[src/rtl/dot_product_seq.sv]
// dot_product_seq
// Sequences an iterative multiplier over a stream of operand pairs. It also
// accumulates the products into an unsigned dot-product sum.
//
// Ports
//   in_clk, in_rst              clock (rising edge) / async active-low reset
//   in_a, in_b, in_valid,
//   in_last, out_ready          upstream operand-pair stream
//   out_mult_a, out_mult_b,
//   out_mult_start              operands and one-cycle start to the multiplier
//   in_mult_finished,
//   in_mult_prod                multiplier done level and product
//   out_sum, out_count, out_ovf accumulated sum, term count (saturating),
//                               sticky overflow
//   out_valid, in_ack           result handshake to the consumer
//
// The multiplier is expected to share in_rst with this block.
module dot_product_seq #(
  parameter int unsigned IN_BITS  = 8,
  parameter int unsigned OUT_BITS = 16,
  parameter int unsigned ACC_BITS = 24,
  parameter int unsigned CNT_BITS = 8
) (
  input  logic                in_clk,
  input  logic                in_rst,
  input  logic [IN_BITS-1:0]  in_a,
  input  logic [IN_BITS-1:0]  in_b,
  input  logic                in_valid,
  input  logic                in_last,
  output logic                out_ready,
  output logic [IN_BITS-1:0]  out_mult_a,
  output logic [IN_BITS-1:0]  out_mult_b,
  output logic                out_mult_start,
  input  logic                in_mult_finished,
  input  logic [OUT_BITS-1:0] in_mult_prod,
  output logic [ACC_BITS-1:0] out_sum,
  output logic [CNT_BITS-1:0] out_count,
  output logic                out_ovf,
  output logic                out_valid,
  input  logic                in_ack
);

  typedef enum logic [2:0] {
    IDLE,
    START,
    SETTLE,
    WAIT,
    ACC,
    DONE
  } state_t;

  state_t            state;
  logic              last_r;
  logic [ACC_BITS:0] acc_next;

  // Keep one extra bit so the carry out of the wrapping add can set the overflow flag.
  always_comb begin
    acc_next = {1'b0, out_sum} + {{(ACC_BITS + 1 - OUT_BITS){1'b0}}, in_mult_prod};
  end

  assign out_ready = (state == IDLE);

  always_ff @(posedge in_clk or negedge in_rst) begin
    if (!in_rst) begin
      state          <= IDLE;
      last_r         <= 1'b0;
      out_mult_a     <= '0;
      out_mult_b     <= '0;
      out_mult_start <= 1'b0;
      out_sum        <= '0;
      out_count      <= '0;
      out_ovf        <= 1'b0;
      out_valid      <= 1'b0;
    end else begin
      case (state)
        IDLE: begin
          if (in_valid) begin
            out_mult_a     <= in_a;
            out_mult_b     <= in_b;
            last_r         <= in_last;
            out_mult_start <= 1'b1;
            state          <= START;
          end
        end
        START: begin
          out_mult_start <= 1'b0;
          state          <= SETTLE;
        end
        // A finished level left over from the previous product may still be
        // visible here, so it is deliberately not sampled in this state.
        SETTLE: begin
          state <= WAIT;
        end
        WAIT: begin
          if (in_mult_finished) begin
            state <= ACC;
          end
        end
        ACC: begin
          out_sum <= acc_next[ACC_BITS-1:0];
          if (acc_next[ACC_BITS]) begin
            out_ovf <= 1'b1;
          end
          if (out_count != '1) begin
            out_count <= out_count + CNT_BITS'(1);
          end
          if (last_r) begin
            out_valid <= 1'b1;
            state     <= DONE;
          end else begin
            state <= IDLE;
          end
        end
        DONE: begin
          if (in_ack) begin
            out_sum   <= '0;
            out_count <= '0;
            out_ovf   <= 1'b0;
            out_valid <= 1'b0;
            state     <= IDLE;
          end
        end
        default: begin
          state <= IDLE;
        end
      endcase
    end
  end

endmodule

[config.mk]
export PLATFORM = asap7
export DESIGN_NAME = dot_product_seq
export DESIGN_NICKNAME = d
export VERILOG_FILES = /design/src/rtl/dot_product_seq.sv
export SDC_FILE = /design/constraint.sdc
export NUM_CORES = 1
export LEC_CHECK = 0
export CAP_MARGIN = 10
export CORE_ASPECT_RATIO = 0.75
export CORE_UTILIZATION = 40
export CORNER = TC
export DETAILED_ROUTE_END_ITERATION = 10
export DONT_BUFFER_PORTS = 1
export HOLD_SLACK_MARGIN = 6.0
export PLACE_DENSITY_LB_ADDON = 0.1
export SLEW_MARGIN = 15
export SYNTH_ARGS = -nofsm -noshare
export SYNTH_HDL_FRONTEND = slang
export SYNTH_SLANG_ARGS = --single-unit
[constraint.sdc]
# times in ps, capacitances in fF
create_clock -name in_clk -period 1000 [get_ports in_clk]
set_input_delay 50 -clock in_clk [delete_from_list [all_inputs] [get_ports in_clk]]
set_output_delay 50 -clock in_clk [all_outputs]
set_load 5 [all_outputs]
# ---- After elaboration in Yosys (flattened, before gate mapping)
# Cells that the tools add are included.
dict set report word_totals {
  regBits 55
  in_bits 38
  out_inout_bits 52
  elab_cells 50
}
dict set report op_classes {
  n_addsub 2
  n_eq_ne 12
  muxes 17
  reduce_logical 10
}
# op n
set op_table {}
lappend op_table {{24-bit one-hot mux with 2 select lines} 1}
lappend op_table {{24-bit by 16-bit adder with 25-bit output} 1}
lappend op_table {{24-bit 2-to-1 mux} 1}
lappend op_table {{3-bit one-hot mux with 6 select lines} 1}
lappend op_table {{8-bit 2-to-1 mux} 2}
lappend op_table {{8-bit one-hot mux with 2 select lines} 1}
lappend op_table {{3-bit 2-to-1 mux} 4}
lappend op_table {{2-bit inequality test (second input constant)} 6}
lappend op_table {{3-bit AND reduction} 4}
lappend op_table {{8-bit by 1-bit adder with 8-bit output (second input constant)} 1}
lappend op_table {{8-bit inequality test (second input constant)} 1}
lappend op_table {{3-bit by 2-bit equality test with 1-bit output (second input constant)} 2}
lappend op_table {{3-bit equality test (second input constant)} 2}
lappend op_table {{1-bit one-hot mux with 2 select lines} 3}
lappend op_table {{2-bit AND reduction} 3}
lappend op_table {{1-bit 2-to-1 mux} 4}
lappend op_table {{2-bit nonzero test} 2}
lappend op_table {{3-bit by 1-bit equality test with 1-bit output (second input constant)} 1}
lappend op_table {{3-bit zero test} 1}

# ---- Logic depth before layout (Yosys ltp)
dict set report depth {
  word_depth 3
  mapped_depth 12
  depth_no_buf 11
}

# ---- Worst setup path before layout
# OpenSTA, ideal clock, no wires.
dict set report synth_path {
  path_type {reg2reg}
  from {register out_sum[0]}
  to {register out_sum[22]}
  setup_time_ps 19.9
  arrival_time_ps 371.0
  required_ps 980.1
  setup_slack_ps 609.1
  path_stages_with_launch 13
  n_path_buf 1
  period_less_slack_ps 390.9
  cell_sequence {DFFASRHQNx1 -> INVx2 -> AND2x2 -> FAx1 -> INVx1 -> MAJx3 -> AO21x1 -> AOI211x1 -> NOR3x1 -> AOI21x1 -> BUFx6f -> OR3x1 -> AND3x2}
}
dict set report synth_via {
  elab_chain_cells 2
}
# element line
set synth_rtl {}
lappend synth_rtl {{start: declaration} 36} ;# output logic [ACC_BITS-1:0] out_sum,
lappend synth_rtl {{start signal: assignment} 100} ;# out_sum <= acc_next[ACC_BITS-1:0];
lappend synth_rtl {{24-bit by 16-bit adder with 25-bit output} 58} ;# acc_next = {1'b0, out_sum} + {{(ACC_BITS + 1 - OUT_BITS){1'b0}}, in_mult_prod};
lappend synth_rtl {{24-bit one-hot mux with 2 select lines} 75} ;# case (state)
# No other way between the ends.
# A chain may end at the register's enable or synchronous reset.

# ---- Worst setup path in the final report
dict set report layout_path {
  from {register out_sum[0]}
  to {register out_sum[16]}
}
# Same word-level chain as after synthesis.

==> results.yml <==
outcome:
  status: "completed"
layout:
  final_nets: 556
  multiInputGateArea_um2: 31.3
  seqCellArea_um2: 20.8
  final_cells: 592
  diodes: 0
  drive_gt1_share_pct: 29.7
  fillers: 747
  area_delta_synth_final_pct: 13.1
clock_tree:
  clk_path_buf_depth: 2
  clkTransAtPathRegs_ps: 30
  cts_tree: "built"
  clock-sinks: 55
  clk_latency_ps: 62
  numCtsBuffers: 5
  hold_buffers: 44
  post-cts-setup-buffers: 0
  cts-htree-levels: 2
  cts_root_buf: "BUFx4"
logic_synthesis:
  ys_types: 47
  synth_top_flop_cell: "DFFASRHQNx1"
  ys_async_sr_fraction_pct: 100
  synth-adder-area-share_pct: 2.01
  synthSimpleGateAreaFrac_pct: 21.9
  synth_comb_area_leader: "compound AO/OA/AOI/OAI gates"
  synth.yosys.seq_area_share_pct: 36.8
  synthXorXnorAreaFrac_pct: 6.29
  synth_area_um2: 56.6
  yosysWarnings: 1
  ys_top_cells_by_count: "INVx1 (58), DFFASRHQNx1 (55), AO21x1 (45), NOR2x1 (27), AND3x1 (22)"
  synth_seq_cells: 55
  post-synth-top-area-fraction_pct: 36.8
  yosysTopAreaCell: "DFFASRHQNx1"
  synth_area_leaders: "DFFASRHQNx1 (37%), AO21x1 (7.0%), XNOR2x2 (4.5%), INVx1 (4.5%), NOR2x1 (4.2%)"
  synthCells: 428
  yosysMostFrequentCell: "INVx1"
  synth-compound-area-share_pct: 25.1
  syn_avg_cell_area_um2: 0.132
routing:
  viasPerCell: 7.07
  avgRoutedWirePerCell_um: 2.06
  ant_nets: 0
  drt_wl_total_um: 1220
  vias: 4183
  dr.first_iter.drc_count: 81
  drc: 0
  drtPass1Iterations: 4
timing:
  clock_skew_ps: 3.92
  worst_slew_pin_slew_ps: 241
  relSlewSlack_pct: 24.7
  finalCritPeriodShare_pct: 44.4
  fin_crit_ps: 444
  slew_violations: 0
  hold_viol_final: 0
  report.final.setup_viol: 0
  clock.fmax_mhz: 2250
  fin_setup_tns_ps: 0
  rsz0062_at_grt: "false"
placement:
  hpwl_um: 869
  place.gp.congestion: 0.568
  dp.cells: 539
  port_buffers: 0
floorplan:
  io_pins: 90
  core_area_um2: 136
  rows: 37
  dieArea_um2: 194
  die_y_um: 12.3
  die_w_um: 15.7
  start_util_pct: 41.5
grt:
  grt_pass1_wl_um: 1920
  globalRouteTotalUtil_pct: 7.74
  grt_pass1_vias: 3956
  grt_start_max_net_pins: 56
  overflow: 0
power:
  clock_power_share_pct: 8.1
  pwr-share-comb_pct: 60.4
  peakVddDrop_mv: 1.60
  intPower_uw: 228
  p_switching_uw: 213
  fin_total_pwr_uw: 442
  powerDensity_nw_per_um2: 6900
  power_switching_share_pct: 48.3
  pwr-share-seq_pct: 31.4
  p_leak_uw: 0.0411
setup_path:
  crit_fanout: 11
  start_kind: "flop"
  crit_type: "flop to flop"
  crit_arrival_ps: 489
  critPathRequiredTime_ps: 1045
  endpoint_kind: "flop"
flow_run:
  cap_violations: 0
min_path:
  min_path_type: "input pin to flop"
-- cell usage in the layout (no fill, tap or decap), types with 3 or more instances in the layout --
| cell type | netlist | routed |
|---|---|---|
| OA211x2 | 14 | 14 |
| AND2x2 | 19 | 19 |
| OA21x2 | 13 | 13 |
| NOR2x1 | 27 | 27 |
| AO21x1 | 45 | 45 |
| OR3x1 | 19 | 19 |
| OAI21x1 | 20 | 20 |
| BUFx4 | 0 | 5 |
| NOR3x1 | 3 | 3 |
| TIEHIx1 | 1 | 55 |
| INVx1 | 58 | 58 |
| AOI21x1 | 4 | 4 |
| MAJx2 | 6 | 6 |
| XOR2x2 | 4 | 4 |
| AO22x1 | 3 | 3 |
| AO221x1 | 3 | 3 |
| AND4x1 | 3 | 3 |
| NAND2x1 | 18 | 18 |
| INVx2 | 6 | 6 |
| AOI211x1 | 5 | 5 |
| BUFx2 | 15 | 45 |
| XNOR2x2 | 16 | 16 |
| OAI22x1 | 3 | 3 |
| DFFASRHQNx1 | 55 | 55 |
| AO32x1 | 5 | 5 |
| AND3x2 | 3 | 3 |
| OR4x1 | 7 | 7 |
| OR2x2 | 6 | 6 |
| AND3x1 | 22 | 22 |
-- sequential cells by signal, summed over array words and instances (netlist names) --
| register | flops |
|---|---|
| out_ovf | 1 |
| out_count | 8 |
| out_mult_b | 8 |
| out_sum | 24 |
| state | 3 |
| out_mult_a | 8 |
| out_valid | 1 |
| last_r | 1 |
| out_mult_start | 1 |
-- critical path, stage by stage, from the launching register on --
cell and delay [ps]:
DFFASRHQNx1 68, INVx2 24, AND2x2 30, FAx1 30, INVx1 18, MAJx3 38, AO21x1 28, AOI211x1 37
NOR3x1 35, AOI21x1 55, OR3x1 35, AND3x1 26
-- final cells by class --
| class | instances | share of cell area, % |
|---|---|---|
| multi-input cells | 289 | 48.9 |
| flip-flops and latches | 55 | 32.6 |
| repair buffers | 45 | 5.29 |
| inverters | 66 | 4.76 |
| tie cells | 55 | 3.76 |
| well taps | 74 | 3.37 |
| clock buffers | 7 | 1.18 |
| clock inverters | 1 | 0.159 |
-- logic make-up after synthesis --
logic type,after synthesis
DFF,55
and+or+nand+nor,134
AOI/OAI and AO/OA,125
adders and majority gates,8
buffers and inverters,83
other,1
xor gates and xnor gates,22
-- per-layer routing --
layer  part of all wire [%]  track usage, %  routed length [µm]
M2                       42            17.9                 515
M3                       44            14.5                 533
M4                      9.3            3.32                 113
M5                      4.6            2.37                  56
M6                        0               0                   0
M7                        0               0                   0
-- final timing paths --
kind / cells after the start / from / end / slack [ps]
setup reg to reg: 11 / out_sum[0] / out_sum[16] / 556
hold / removal: 3 / in_valid / state[2] / 11
setup / recovery: 11 / out_sum[0] / out_sum[16] / 556
max in group asynchronous: 4 / in_rst / out_sum[10] / 925
hold reg to reg: 1 / out_valid / out_valid / 57
min in group asynchronous: 3 / in_rst / out_sum[9] / 19
-- through the flow --
stage	setup slack [ps]	util, %	cell area [µm²]	hold WS, ps
2_1_floorplan	609	-	58.9	28.8
3_3_place_gp	569	43.8	59.7	30.2
3_5_place_dp	559	43.8	59.7	30.0
4_1_cts	555	46.8	63.9	6.50
5_1_grt	535	46.9	64.0	8.00
6_report	556	46.9	64.0	11.1
-- power by group through the flow --
stage | Combinational [µW] | Clock (µW) | Sequential (µW)
3_3_place_gp | 250 | 0 | 140
5_1_grt | 280 | 39.3 | 142
2_1_floorplan | 242 | 0 | 132
4_1_cts | 268 | 37.7 | 139
6_report | 267 | 35.9 | 139
3_5_place_dp | 251 | 0 | 141
Power figures use the tool's default switching activity.
